### src/rtl/shifter_right_seq_pkg.sv
// Shared definitions for the right-shift datapath and its sibling SLL shifter.
// Holds datapath widths, ALU function codes and the sequencer state encoding.
package shifter_right_seq_pkg;

  localparam int unsigned WIDTH      = 32;
  localparam int unsigned SHAMT_W    = 5;
  localparam int unsigned NUM_STAGES = SHAMT_W;

  // ALU function codes shared with the SLL shifter
  localparam logic [5:0] SLL = 6'b000000;
  localparam logic [5:0] SRL = 6'b000010;
  localparam logic [5:0] SRA = 6'b000011;

  typedef enum logic [1:0] {
    IDLE  = 2'd0,
    SHIFT = 2'd1,
    DONE  = 2'd2
  } state_t;

  function automatic logic is_right_shift(input logic [5:0] code);
    return (code == SRL) || (code == SRA);
  endfunction

endpackage

### src/rtl/shifter_right_seq_stage.sv
// One log-shifter stage: shifts right by the single power of two selected
// by the one-hot amt_sel, filling vacated MSBs with fill.
// Ports:
//   in       word to shift
//   amt_sel  one-hot stage select (bit k => shift by 2^k)
//   en       apply the shift; when low the word passes through
//   fill     value for vacated MSBs
//   out      shifted word
module shift_right_stage
  import shifter_right_seq_pkg::*;
(
  input  logic [WIDTH-1:0]   in,
  input  logic [SHAMT_W-1:0] amt_sel,
  input  logic               en,
  input  logic               fill,
  output logic [WIDTH-1:0]   out
);

  localparam logic [WIDTH-1:0] ONES = '1;

  always_comb begin
    out = in;
    if (en) begin
      for (int unsigned k = 0; k < SHAMT_W; k++) begin
        if (amt_sel[k]) begin
          out = (in >> (32'd1 << k)) | ({WIDTH{fill}} & ~(ONES >> (32'd1 << k)));
        end
      end
    end
  end

endmodule

### src/rtl/shifter_right_seq.sv
// Multi-cycle logical/arithmetic right shifter. A start in IDLE captures the
// operands; five SHIFT cycles each apply one log-shifter stage; DONE then
// registers the result and pulses done one cycle later (fixed 6-cycle latency).
// Ports:
//   clk, rst  clock and synchronous active-high reset
//   start     request, honoured only in IDLE
//   dataA     value to shift
//   dataB     shift amount (bits above [4:0] must be zero for a valid op)
//   Signal    function code (SRL/SRA)
//   busy      high while in SHIFT or DONE
//   done      one-cycle pulse when dataOut is updated
//   dataOut   result, held until the next completed operation
module shifter_right_seq
  import shifter_right_seq_pkg::*;
(
  input  logic             clk,
  input  logic             rst,
  input  logic             start,
  input  logic [WIDTH-1:0] dataA,
  input  logic [WIDTH-1:0] dataB,
  input  logic [5:0]       Signal,
  output logic             busy,
  output logic             done,
  output logic [WIDTH-1:0] dataOut
);

  state_t               state;
  state_t               state_next;
  logic [2:0]           stage;
  logic [SHAMT_W-1:0]   amt;
  logic [SHAMT_W-1:0]   stage_sel;
  logic [WIDTH-1:0]     work;
  logic [WIDTH-1:0]     shifted;
  logic [WIDTH-1:0]     data_out;
  logic                 sign;
  logic                 is_sra;
  logic                 valid;
  logic                 done_q;
  logic                 stage_last;

  assign stage_sel  = SHAMT_W'(1) << stage;
  assign stage_last = (stage == 3'(NUM_STAGES - 1));

  // Fill uses the captured sign of A rather than work[31] so the choice is
  // independent of how many stages have already been applied.
  shift_right_stage u_stage (
    .in      (work),
    .amt_sel (stage_sel),
    .en      (amt[stage]),
    .fill    (is_sra & sign),
    .out     (shifted)
  );

  always_comb begin
    state_next = state;
    busy       = (state != IDLE);
    unique case (state)
      IDLE:    if (start) state_next = SHIFT;
      SHIFT:   if (stage_last) state_next = DONE;
      DONE:    state_next = IDLE;
      default: state_next = IDLE;
    endcase
  end

  // done is registered with dataOut so the pulse coincides with the new
  // result; the FSM is already back in IDLE during that cycle.
  always_ff @(posedge clk) begin
    if (rst) begin
      state    <= IDLE;
      stage    <= '0;
      amt      <= '0;
      work     <= '0;
      sign     <= 1'b0;
      is_sra   <= 1'b0;
      valid    <= 1'b0;
      done_q   <= 1'b0;
      data_out <= '0;
    end else begin
      state  <= state_next;
      done_q <= 1'b0;
      unique case (state)
        IDLE: begin
          if (start) begin
            work   <= dataA;
            amt    <= dataB[SHAMT_W-1:0];
            sign   <= dataA[WIDTH-1];
            is_sra <= (Signal == SRA);
            valid  <= is_right_shift(Signal) && (dataB[WIDTH-1:SHAMT_W] == '0);
            stage  <= '0;
          end
        end
        SHIFT: begin
          work  <= shifted;
          stage <= stage + 3'd1;
        end
        DONE: begin
          data_out <= valid ? work : '0;
          done_q   <= 1'b1;
        end
        default: ;
      endcase
    end
  end

  assign done    = done_q;
  assign dataOut = data_out;

endmodule

### config.mk
export PLATFORM = ihp-sg13g2
export DESIGN_NAME = shifter_right_seq
export DESIGN_NICKNAME = d
export VERILOG_FILES = /design/src/rtl/shifter_right_seq_pkg.sv /design/src/rtl/shifter_right_seq_stage.sv /design/src/rtl/shifter_right_seq.sv
export SDC_FILE = /design/constraint.sdc
export NUM_CORES = 1
export LEC_CHECK = 0
export ABC_CLOCK_PERIOD_IN_PS = 1430
export BUFFER_PORTS_ARGS = -buffer_cell sg13g2_buf_1
export CAP_MARGIN = 15
export CORE_ASPECT_RATIO = 1.4
export CORE_MARGIN = 35
export CORE_UTILIZATION = 57
export DETAILED_ROUTE_END_ITERATION = 10
export HOLD_SLACK_MARGIN = 0.12
export PLACE_DENSITY_LB_ADDON = 0.3
export SYNTH_ARGS = -nofsm -noshare
export SYNTH_HDL_FRONTEND = slang
export SYNTH_SLANG_ARGS = --single-unit
### constraint.sdc
create_clock -name clk -period 1.43 [get_ports clk]
set_clock_uncertainty 0.1 [all_clocks]
set_input_delay 0 -clock clk [delete_from_list [all_inputs] [get_ports clk]]
set_output_delay 0 -clock clk [all_outputs]
set_load 0.02 [all_outputs]
==> results of run 1 <==
## cell families (layout without fill, tap and decap cells)
logic type | Yosys count | count (layout) | synth area share (%)
buffers and inverters | 147 | 371 | 12.4
DFF | 78 | 78 | 40.0
other | 1 | 78 | 0.0760
muxes | 14 | 14 | 2.89
AOI/OAI and AO/OA | 238 | 238 | 27.5
and+or+nand+nor | 179 | 179 | 17.1
## layer usage
metal	vias to the layer above	share of wire [%]
Metal5	-	0.29
Metal4	15	14
Metal3	588	37
Metal2	2945	48
Metal1	2929	-
## per-stage QoR
step                      setup WS [ns]  area [um^2]
after floorplan                   0.118        10100
after global placement           0.0590        11100
after detailed placement        -0.0635        11100
after CTS                        0.0174        12800
after global routing            -0.0138        12900
final                           -0.0199        12900
## worst max-delay path, cell delays in order, from the launching register on
cell,delay (ns)
sg13g2_dfrbpq_2,0.22
sg13g2_buf_2,0.11
sg13g2_buf_2,0.11
sg13g2_o21ai_1,0.23
sg13g2_buf_1,0.13
sg13g2_nor2_1,0.04
sg13g2_a221oi_1,0.10
sg13g2_a221oi_1,0.11
sg13g2_a221oi_1,0.16
## power breakdown
group | internal [uW] | switching, uW
logic | 421 | 485
registers | 3100 | 123
clock network | 1680 | 725
total | 5190 | 1330
## worst min path at each step
stage               from  endpoint  slack, ns  depth (start not counted)
2_1_floorplan   dataB[0]    amt[0]      0.006                          2
3_3_place_gp    dataB[2]    amt[2]       0.07                          3
3_5_place_dp    dataB[2]    amt[2]       0.07                          3
4_1_cts         dataB[2]    amt[2]       0.13                          4
5_1_grt        dataA[28]  work[28]       0.14                          4
6_report        dataB[1]    amt[1]       0.17                          4
## flip-flops by register name (all words and copies together) (netlist names)
register	flops
state	2
sign	1
stage	3
dataOut	32
is_sra	1
done	1
valid	1
amt	5
work	32
## cell type report
type	instances	share of cell area, %
multi-input cells	431	35.3
clock inverters	2	0.0844
tie cells	78	4.39
clock buffers	17	5.81
inverters	72	3.04
repair buffers	280	21.7
flip-flops and latches	78	29.7
## cells in the final DEF, fill, tap and decap left out, drive strengths merged, types with 8 or more instances in the layout
cell type,instances
nor4,8
inv,74
and2,11
nor2,35
or2,10
a21oi,66
nor3,9
nand2,37
a22oi,50
nand3,10
tiehi,78
dlygate4sd3,58
o21ai,50
buf,239
dfrbpq,78
mux2,13
a21o,16
nand2b,30
a221oi,56
nand3b,10
## what timing repair did
item                                    in CTS  in global routing
pin swaps                                    0                  6
setup buffers                                0                  6
endpoints found under the hold margin       55                  0
endpoints found under the setup margin       7                 14
resized for setup                            2                 20
hold buffers                                58                  0
gates cloned                                 0                  0
==> out/results.txt, run 1 <==
The flow inserted 0 tap cells. Among all flip-flop cells after synthesis, the most frequent one is sg13g2_dfrbpq_1. Synthesis handed over a netlist of 657 instances. In the global route stage, Metal2 resource usage came out at 26.3%. For this run, global-route usage on Metal3 was measured as 12.5%. Measured along the y axis, the die boundary spans 223 um. The logs give 1.51 ns for the arrival time reported for the critical path endpoint and 875 for the placed cell count. For the number of pins exceeding their max-slew limit in the final report, the log shows 0. The via count of the first global-routing pass was 5815. The first-pass GRT wire length was 42500 um; the largest fanout on the critical path was 7.

The routed layout has 6477 vias. Post-synthesis to final-layout area growth: 35.1%. The area used by sequential logic in the layout was 0.00383 mm^2; the final cycle utilization of the critical path was 101%. The setup check on the worst reg-to-reg path leaves a slack of -0.02 ns. In this run, synthesis produced a sequential element count of 78. The detailed-route DRC error count is 0. For the pin with the worst max-slew slack, the measured transition is 0.271 ns. In the final layout, the multi-input gates occupy 0.00456 mm^2. The run gives 15.1 mV as the maximum vdd ir drop. The tools report the largest net degree at the start of global routing as 17. The worst setup path is launched from a flip-flop. The largest total area in the synthesized netlist belongs to sg13g2_dfrbpq_1.

Clock-pin slew was measured on the worst setup and hold paths at 0.03 ns. In this run the core area contains 39 standard-cell rows. The library cell used as clock root buffer is sg13g2_buf_8.

Detailed placement finished with a half-perimeter wire length of 21100 um. The I/O pin count came out at 107. The capturing point of the worst reg2reg path was work[28].

End of the critical path: work[28]. The run gives 9.64% as the overall routing resource usage. The max-fanout violation count was 1; the final cell utilization of the core was 80.3%.

For the finished layout, the period the worst path requires is 1.45 ns. 0 antenna diodes ended up in the layout. The number of failing hold endpoints at the final stage is 0, and the final count of negative-setup-slack endpoints is 3. Derived from the worst setup path, the maximum achievable clock frequency is 0.690 GHz. The tightest min-delay check is of the primary input to flip-flop type. The number of iterations in the first detailed-routing pass came out at 5. The most critical setup path has its startpoint at stage[0].

The Metal2 routed wirelength after detailed routing came out at 14100 um. For this run, global-route usage on Metal4 was measured as 1.38%. For the worst setup margin, the log shows -0.0199 ns.

Once layout is complete, the cells apart from fillers number 958. Power spread over the standard cell area amounts to 506 mW/mm^2. The cell count of the worst reg-to-reg path was 8; the average footprint of a synthesized cell was 14.5 um^2. In this run, CTS created clock tree buffers numbering 17. The worst pin sits at a relative slew slack of 89.2%. For the number of distinct library cells after synthesis, the log shows 36. The tools report the maximum level of the CTS H-tree as 4. The routed design uses 10800 um of Metal3 wire.

The tools report the number of maximum-capacitance constraint violations as 0. The sum of Metal4 wire segment lengths after detailed routing is 4190 um, and the count of input and output buffers is 106. The clock passes through at most 2 buffers. After synthesis, the largest area contributor takes up 40.0% of total cell area.

Of the cells placed in the final design, the portion with a size suffix greater than 1 is 8.25%. Start-to-end type of the worst setup path: flip-flop to flip-flop. TritonCTS built the clock tree. Origin of the critical flop-to-flop path: stage[0]. The design draws 6530 uW. The number of warnings reported in the yosys synthesis log was 1; the die width was 179 um. The per-cell routed wire length was 30.5 um; the die area was 0.0400 mm^2. The checks that failed: max-fanout violations, negative setup slack. The clock reaches the later pin of the worst-skew pair after 0.31 ns. The worst setup path is captured at a flip-flop.

The layout has 634 filler cells. Sorting the synthesized cells by area gives the leading types as sg13g2_dfrbpq_1, sg13g2_a221oi_1, sg13g2_a21oi_1, sg13g2_a22oi_1, sg13g2_o21ai_1. The analysis attributes to cell leakage a power of 0.299 uW. Dividing the detail-routed via count by the number of cells gives 6.76. The global routing stage identified its most utilized layer as Metal2. In the final design database the tool counted 1031 nets.

For the final routed database, the setup TNS stands at -0.0309 ns. The area of the core was 0.0161 mm^2; the TritonCTS sink count was 78. The most numerous cell in the Yosys netlist was sg13g2_dfrbpq_1.

The logs give 0 for the initial antenna violation count and 0 for the total overflow reported by the global router. The congestion estimate from routability-driven global placement came to 0.567. For the post-detailed-route count of antenna-violating nets, the log shows 0. For the worst setup path, the data required time is 1.49 ns. The run finished, with violations left. Once the floorplan was initialized, standard cells occupied 59.5% of the core.

The number of DRC markers in iteration 0 was 817; the wire length after detailed routing was 29200 um. The tools report the area of the mapped netlist as 0.00955 mm^2. The tightest hold margin came out at 0.167 ns. Ranked by instance count, the synthesized netlist is headed by sg13g2_dfrbpq_1, sg13g2_inv_1, sg13g2_a21oi_1. The share of the Yosys chip area taken by registers is 40.0%.
Power figures use the tool's default switching activity.
==> run 2: changes to the inputs <==
--- a/config.mk
+++ b/config.mk
@@ -14,6 +14,7 @@
 export DETAILED_ROUTE_END_ITERATION = 10
 export HOLD_SLACK_MARGIN = 0.12
 export PLACE_DENSITY_LB_ADDON = 0.3
+export SETUP_SLACK_MARGIN = 0.1
 export SYNTH_ARGS = -nofsm -noshare
 export SYNTH_HDL_FRONTEND = slang
 export SYNTH_SLANG_ARGS = --single-unit
==> run 2 against run 1 <==
- total power grew 0.52%
- non-clock buffer count up 6
- register-to-register slack improved by 0.07 ns
- the flow finishes with violations (max-fanout violations)
- utilization increased by 1.4 points
- worst setup slack better by 0.068 ns
- largest cell class unchanged
==> out/results.txt, run 2 (synthesis gave the netlist of run 1 again) <==
The internal power of the cells totals 5230 uW. The final cycle utilization of the critical path is 96.6%. Slew at the pin with the worst max-slew slack: 0.276 ns. In the layout the commonest cells are sg13g2_buf_1, sg13g2_tiehi, sg13g2_dfrbpq_1, sg13g2_inv_1, sg13g2_a21oi_1. Global routing used 9.51% of the available tracks. Summed over all cells, the static leakage comes to 0.294 uW.

The library cell used as clock root buffer was sg13g2_buf_8. The placed instances occupy a cell area of 0.0111 mm^2. The run gives 0.724 GHz as the fmax. Detailed-route vias per instance: 6.61. The worst setup path is captured at a flip-flop.

In this run the critical register-to-register path is launched from stage[2]. The critical path starts at stage[2]. Entering global routing, the biggest net connects 17 pins. The H-tree generated during clock tree synthesis spans 4 levels.

The arrival time reported for the critical path endpoint is 1.45 ns, and the total via count after detailed routing is 6373. For the number of maximum-capacitance constraint violations, the log shows 0. The max-slew headroom at the worst pin was 89.0%; the final weighted congestion of routability-driven global placement was 0.567.

The logs give 0 for the number of pins exceeding their max-slew limit in the final report and 17 for the number of buffers created by CTS. The worst setup path is launched from a flip-flop. Sequential cells account for 49.1% of the total power. Setup repair after global routing could not meet its margin everywhere.

Most frequent standard cell in the layout excluding fill and tap cells: sg13g2_buf_1. Worst min-delay path category: primary input to flip-flop. The design draws 6560 uW. The share of total power dissipated in combinational logic is 14.4%.

Summed over all nets, the switching power comes to 1330 uW. The start-to-end type of the worst setup path is flip-flop to flip-flop. In this run the power density over the cells is 500 mW/mm^2. The instance count along the most critical hold path was 4.

At the later pin of the worst-skew pair, clock insertion delay measures 0.31 ns. Setup violations remaining at the end of the flow were counted as 0. The flow ran to the end, but the final reports show violations. The per-cell routed wire length is 30.2 um, and the post-detailed-route count of antenna-violating nets is 0.

The first global-routing pass estimated 42100 um of wire. The logs give 609 for the number of fill cells and 0.05 ns for the worst-case register-to-register setup slack. The data required time at the worst endpoint was 1.50 ns. TritonCTS built the clock tree.

The via count of the first global-routing pass came out at 5841. The share of post-route cells with drive strength above 1 is 9.44%, and the max-fanout violation count is 1. The post-synthesis to final-layout area growth was 37.4%. In this run the most critical hold path is launched from dataB[3]. After legalization and detailed placement, the total HPWL measured 21100 um.

The die covers 0.0400 mm^2. The tools report the worst-case clock buffer depth as 2. Of all nets on the critical path, the largest fanout is 8.

For the initial antenna violation count, the log shows 0. The number of failing hold endpoints at the final stage is 0, and the wire length after detailed routing is 29100 um. The design received a total of 0 well taps at floorplan.

Antenna diode instance count: 0. The clock-pin slew on the worst setup and hold paths works out to 0.03 ns. 107 I/O pins were placed. The first TritonRoute pass finished after 5 iterations. For this configuration, the core starts out at a cell density of 59.5%. The checks that failed: max-fanout violations. The die is 223 um tall. The total area inside the core boundary comes to 0.0161 mm^2. Number of DRC markers in iteration 0: 758. The smallest clock period supported by the final layout is computed as 1.38 ns. The cell count of the worst reg-to-reg path is 7, and the die width is 179 um.

The clock drives 78 sinks. The detailed-route DRC error count is 0. Input and output buffers added on the ports amount to 106. The worst register-to-register path ends at work[19]. VDD sags by at most 15.1 mV. In this run, the clock network consumes 36.6% of the power. Row generation in the floorplan step produced 39 rows.

For hold timing, the worst endpoint is amt[3]. After global routing the overflow that remains totals 0. With fillers left out, the area of the finished cells amounts to 0.0131 mm^2. For the net count of the finished layout, the log shows 1037.

In this run switching power makes up 20.3% of total power.
run 2: metrics by stage:
stage | util, % | setup TNS [ns] | std cells | setup WS, ns | hold slack (ns)
after floorplan | - | 0 | 734 | 0.118 | 0.00576
after global placement | 68.9 | 0 | 874 | 0.0590 | 0.0657
after detailed placement | 68.9 | -0.145 | 875 | -0.0635 | 0.0713
after CTS | 79.8 | 0 | 952 | 0.0749 | 0.130
after global routing | 81.8 | 0 | 964 | 0.0304 | 0.181
final | 81.8 | 0 | 964 | 0.0484 | 0.159
run 2: final cells by class:
| class | count | area [um^2] | share of cell area, % |
|---|---|---|---|
| multi-input combinational | 431 | 4560 | 34.7 |
| sequential | 78 | 3830 | 29.1 |
| timing repair buffer | 286 | 3020 | 23.0 |
| clock buffer | 17 | 749 | 5.71 |
| tie | 78 | 566 | 4.31 |
| inverter | 72 | 392 | 2.98 |
| clock inverter | 2 | 10.9 | 0.0829 |
run 2: critical path, stage by stage (launching register included):
cell and delay [ns]:
sg13g2_dfrbpq_2 0.23, sg13g2_buf_4 0.13, sg13g2_buf_2 0.11, sg13g2_buf_2 0.14, sg13g2_a22oi_1 0.14, sg13g2_o21ai_1 0.19
sg13g2_o21ai_1 0.09, sg13g2_a221oi_1 0.13
run 2: power groups by stage:
| stage | combinational, uW | sequential, uW | clock [uW] |
|---|---|---|---|
| final | 943 | 3220 | 2400 |
| after global placement | 716 | 3240 | 0 |
| after global routing | 1010 | 3230 | 2540 |
| after detailed placement | 743 | 3240 | 0 |
| after floorplan | 584 | 3150 | 0 |
| after CTS | 842 | 3220 | 2430 |
run 2: worst max-delay path by stage:
stage                    end  slack, ns  cells after the start
floorplan           work[16]       0.12                      9
global placement     work[7]       0.06                      8
detailed placement   work[5]      -0.06                      9
CTS                  work[5]       0.07                      9
global route        work[29]       0.03                      8
finish              work[19]       0.05                      7
run 2: layer usage:
metal   GRT usage, %  vias up  wire [um]
Metal5             0        -          0
Metal2          25.4     2894      14300
Metal3          12.6      523      10900
Metal1             -     2954          -
Metal4          1.48        2       3820
run 2: timing repair:
action / 4_1_cts / 5_1_grt
hold buffers: 57 / 1
setup buffers: 1 / 11
pin swaps: 5 / 18
resized for setup: 12 / 30
hold endpoints to repair: 55 / 1
setup endpoints to repair: 30 / 29
==> run 3: changes to the inputs <==
--- a/config.mk
+++ b/config.mk
@@ -5,12 +5,12 @@
 export SDC_FILE = /design/constraint.sdc
 export NUM_CORES = 1
 export LEC_CHECK = 0
-export ABC_CLOCK_PERIOD_IN_PS = 1430
-export BUFFER_PORTS_ARGS = -buffer_cell sg13g2_buf_1
+export ABC_CLOCK_PERIOD_IN_PS = 1200
+export BUFFER_PORTS_ARGS = -buffer_cell sg13g2_buf_2
 export CAP_MARGIN = 15
-export CORE_ASPECT_RATIO = 1.4
+export CORE_ASPECT_RATIO = 1.75
 export CORE_MARGIN = 35
-export CORE_UTILIZATION = 57
+export CORE_UTILIZATION = 52
 export DETAILED_ROUTE_END_ITERATION = 10
 export HOLD_SLACK_MARGIN = 0.12
 export PLACE_DENSITY_LB_ADDON = 0.3
==> constraint.sdc (replaced) <==
create_clock -name clk -period 1.2 [get_ports clk]
set_clock_uncertainty 0.1 [all_clocks]
set_input_delay 0 -clock clk [delete_from_list [all_inputs] [get_ports clk]]
set_output_delay 0 -clock clk [all_outputs]
set_load 0.02 [all_outputs]
==> run 3 against run 2 <==
- the flow finishes with violations (max-fanout violations, negative setup slack)
- clock power rose by 26%
- worst setup slack got worse by 0.22 ns
- cell area rose by 12%
- sequential share of layout area fell by 3.2 points
- die area rose by 7.4%
- total power rose by 26%
==> out/results.txt, run 3 (synthesis gave the netlist of run 1 again) <==
The flow ran to the end, but the final reports show violations. The checks that failed: max-fanout violations, negative setup slack. STA puts the critical path data arrival time at 1.42 ns. The run gives 17 as the number of buffers created by CTS. The signal on the critical path passes through buf_8 -> buf_16 -> buf_8 -> buf_8 -> nand2b_1 -> a21oi_1 -> a221oi_1 -> nand2b_1 -> a221oi_1. The total power is 8270 uW. The slew at the pin with the worst max-slew slack works out to 0.234 ns.

TritonCTS built the clock tree. The logs give 0 for the total overflow reported by the global router and 1.25 ns for the data required time at the worst endpoint. In this run the worst hold path is classified as primary input to flip-flop.

The logs give 12.5% for the Metal3 routing resource usage after global routing and 33 for the final count of negative-setup-slack endpoints. Hold timing on the final database bottoms out at a slack of 0.173 ns. After floorplanning, the core was sized to cover 0.0178 mm^2. The y dimension of the die was 249 um.

The tools report the capturing point of the worst reg2reg path as work[10]. Measured against its own limit, the worst slew margin works out to 90.7%. The run gives 0.0430 mm^2 as the die area. The placed wire-length estimate is 22400 um. Metal2 is the most crowded layer. The worst setup path is launched from a flip-flop. The instance count along the most critical hold path is 4, and the worst slack at placement is -0.119 ns. The count of nets left with antenna violations once routing finished came out at 0. For the worst-case register-to-register setup slack, the log shows -0.17 ns. Dominant cell type by count on the critical path: sg13g2_buf_8.

The later pin in the worst-skew pair is clocked with a latency of 0.30 ns. The run gives 0 as the detailed-route DRC error count. The detailed-route vias per instance was 6.60; the max-fanout violation count was 1. In this run the worst path has a maximum fanout of 7.

The final layout contains 1101 nets. For the initial antenna violation count, the log shows 0. The final weighted congestion of routability-driven global placement is 0.585, and the cell count of the worst reg-to-reg path is 9.

For this run, the top clock speed supported by timing is 0.729 GHz. Measured along the x axis, the die boundary spans 172 um. The first-pass GRT wire length was 45300 um. The tools report the number of failing hold endpoints at the final stage as 0.

The top cell types in the final layout, fill and taps aside, are sg13g2_buf_2, sg13g2_buf_1, sg13g2_tiehi, sg13g2_dfrbpq_1, sg13g2_dlygate4sd3_1. For this run, global-route usage on Metal2 was measured as 25.5%. The critical path's largest stage delay came out at 0.23 ns.

Setup repair after global routing could not meet its margin everywhere. The setup path with the least slack is of type flip-flop to flip-flop. The first detailed-routing pass took 4 iterations. The cell class contributing the biggest share of worst-path delay is buffers and inverters.

The tree is rooted in a sg13g2_buf_8. The worst setup margin is -0.172 ns, and the via count of the first global-routing pass is 6123. The clock period minus worst slack is 1.37 ns.

The logs give 33400 um for the wire length after detailed routing and 107 for the I/O pin count. Hold path endpoint: amt[0]. Global routing used 1.87% of the available Metal4 tracks. The per-cell routed wire length was 32.1 um; the sum of buffers and inverters on the critical path was 4. The clock-pin slew on the worst setup and hold paths works out to 0.03 ns. The worst hold path startpoint was dataB[0]. The floorplan has 46 rows. The run gives 4 as the maximum level of the CTS H-tree.

The tools report the origin of the critical flop-to-flop path as stage[0]. For this design the ratio of total power to cell area is 560 mW/mm^2. The largest net degree at the start of global routing was 17. Across the run, the number of max-cap violations was 0. For this design, the sink count on the clock tree is 78.

The overall routing resource usage is 9.60%. The number of DRC markers in iteration 0 was 888. The logs give 11.6 mV for the maximum vdd ir drop and 0.344 uW for the reported leakage power. The clock passes through at most 2 buffers. The tools report the total via count after detailed routing as 6872.

The tools report the number of pins exceeding their max-slew limit in the final report as 0. STA classifies the critical path endpoint as a flip-flop. The post-synthesis to final-layout area growth was 54.5%; the count of input and output buffers was 106.

The slowest library cell on the worst path was sg13g2_dfrbpq_2. The number of antenna diodes in the final layout is 0. The flow inserted 0 tap cells. Of the cells placed in the final design, the portion with a size suffix greater than 1 is 25.2%. Final cycle utilization of the critical path: 114%.

For this configuration, the core starts out at a cell density of 53.7%. The library cell used most frequently in the layout, excluding fill and tap cells, is sg13g2_buf_2.
## run 3: timing repair
action / CTS / global route
endpoints found under the hold margin: 65 / 0
pin swaps: 28 / 68
hold buffers: 72 / 0
resized for setup: 39 / 66
setup endpoints to repair: 64 / 73
setup buffers: 7 / 23
## run 3: power breakdown
group	internal (uW)	switching (uW)
Combinational	739	681
Sequential	3690	143
Clock	2120	898
Total	6550	1720
## run 3: tightest hold or removal path, cell delays in order
cell                  delay [ns]
sg13g2_dlygate4sd3_1        0.36
sg13g2_buf_2                0.08
sg13g2_nand2_1              0.04
sg13g2_a21oi_1              0.06
## run 3: area by class of cell
class                           instances  area, um^2
Clock buffer                           30         844
Timing Repair Buffer                  350        4420
Inverter                               72         397
Tie cell                               78         566
Multi-Input combinational cell        431        4690
Clock inverter                          2        10.9
Sequential cell                        78        3830
Fill cell                             622        3020
## run 3: metal layers
metal | routed length, um | vias to the layer above
Metal5 | 37 | -
Metal4 | 5120 | 13
Metal3 | 12300 | 643
Metal2 | 15900 | 3123
Metal1 | - | 3093
## run 3: through the flow
step / utilization (%) / cell area [um^2] / std cells / TNS, ns
after floorplan: - / 10100 / 734 / -0.704
after global placement: 65.9 / 11700 / 907 / -1.35
after detailed placement: 65.9 / 11700 / 907 / -2.67
after CTS: 79.4 / 14100 / 1018 / -1.73
after global routing: 83.0 / 14800 / 1041 / -4.09
final: 83.0 / 14800 / 1041 / -2.90
## run 3: worst max-delay path by stage
stage | slack [ns] | end | cells after the start | startpoint
2_1_floorplan | -0.07 | work[16] | 9 | stage[0]
3_3_place_gp | -0.09 | work[12] | 7 | stage[0]
3_5_place_dp | -0.12 | work[13] | 7 | stage[2]
4_1_cts | -0.08 | work[25] | 6 | stage[0]
5_1_grt | -0.20 | work[21] | 8 | stage[0]
6_report | -0.17 | work[10] | 9 | stage[0]
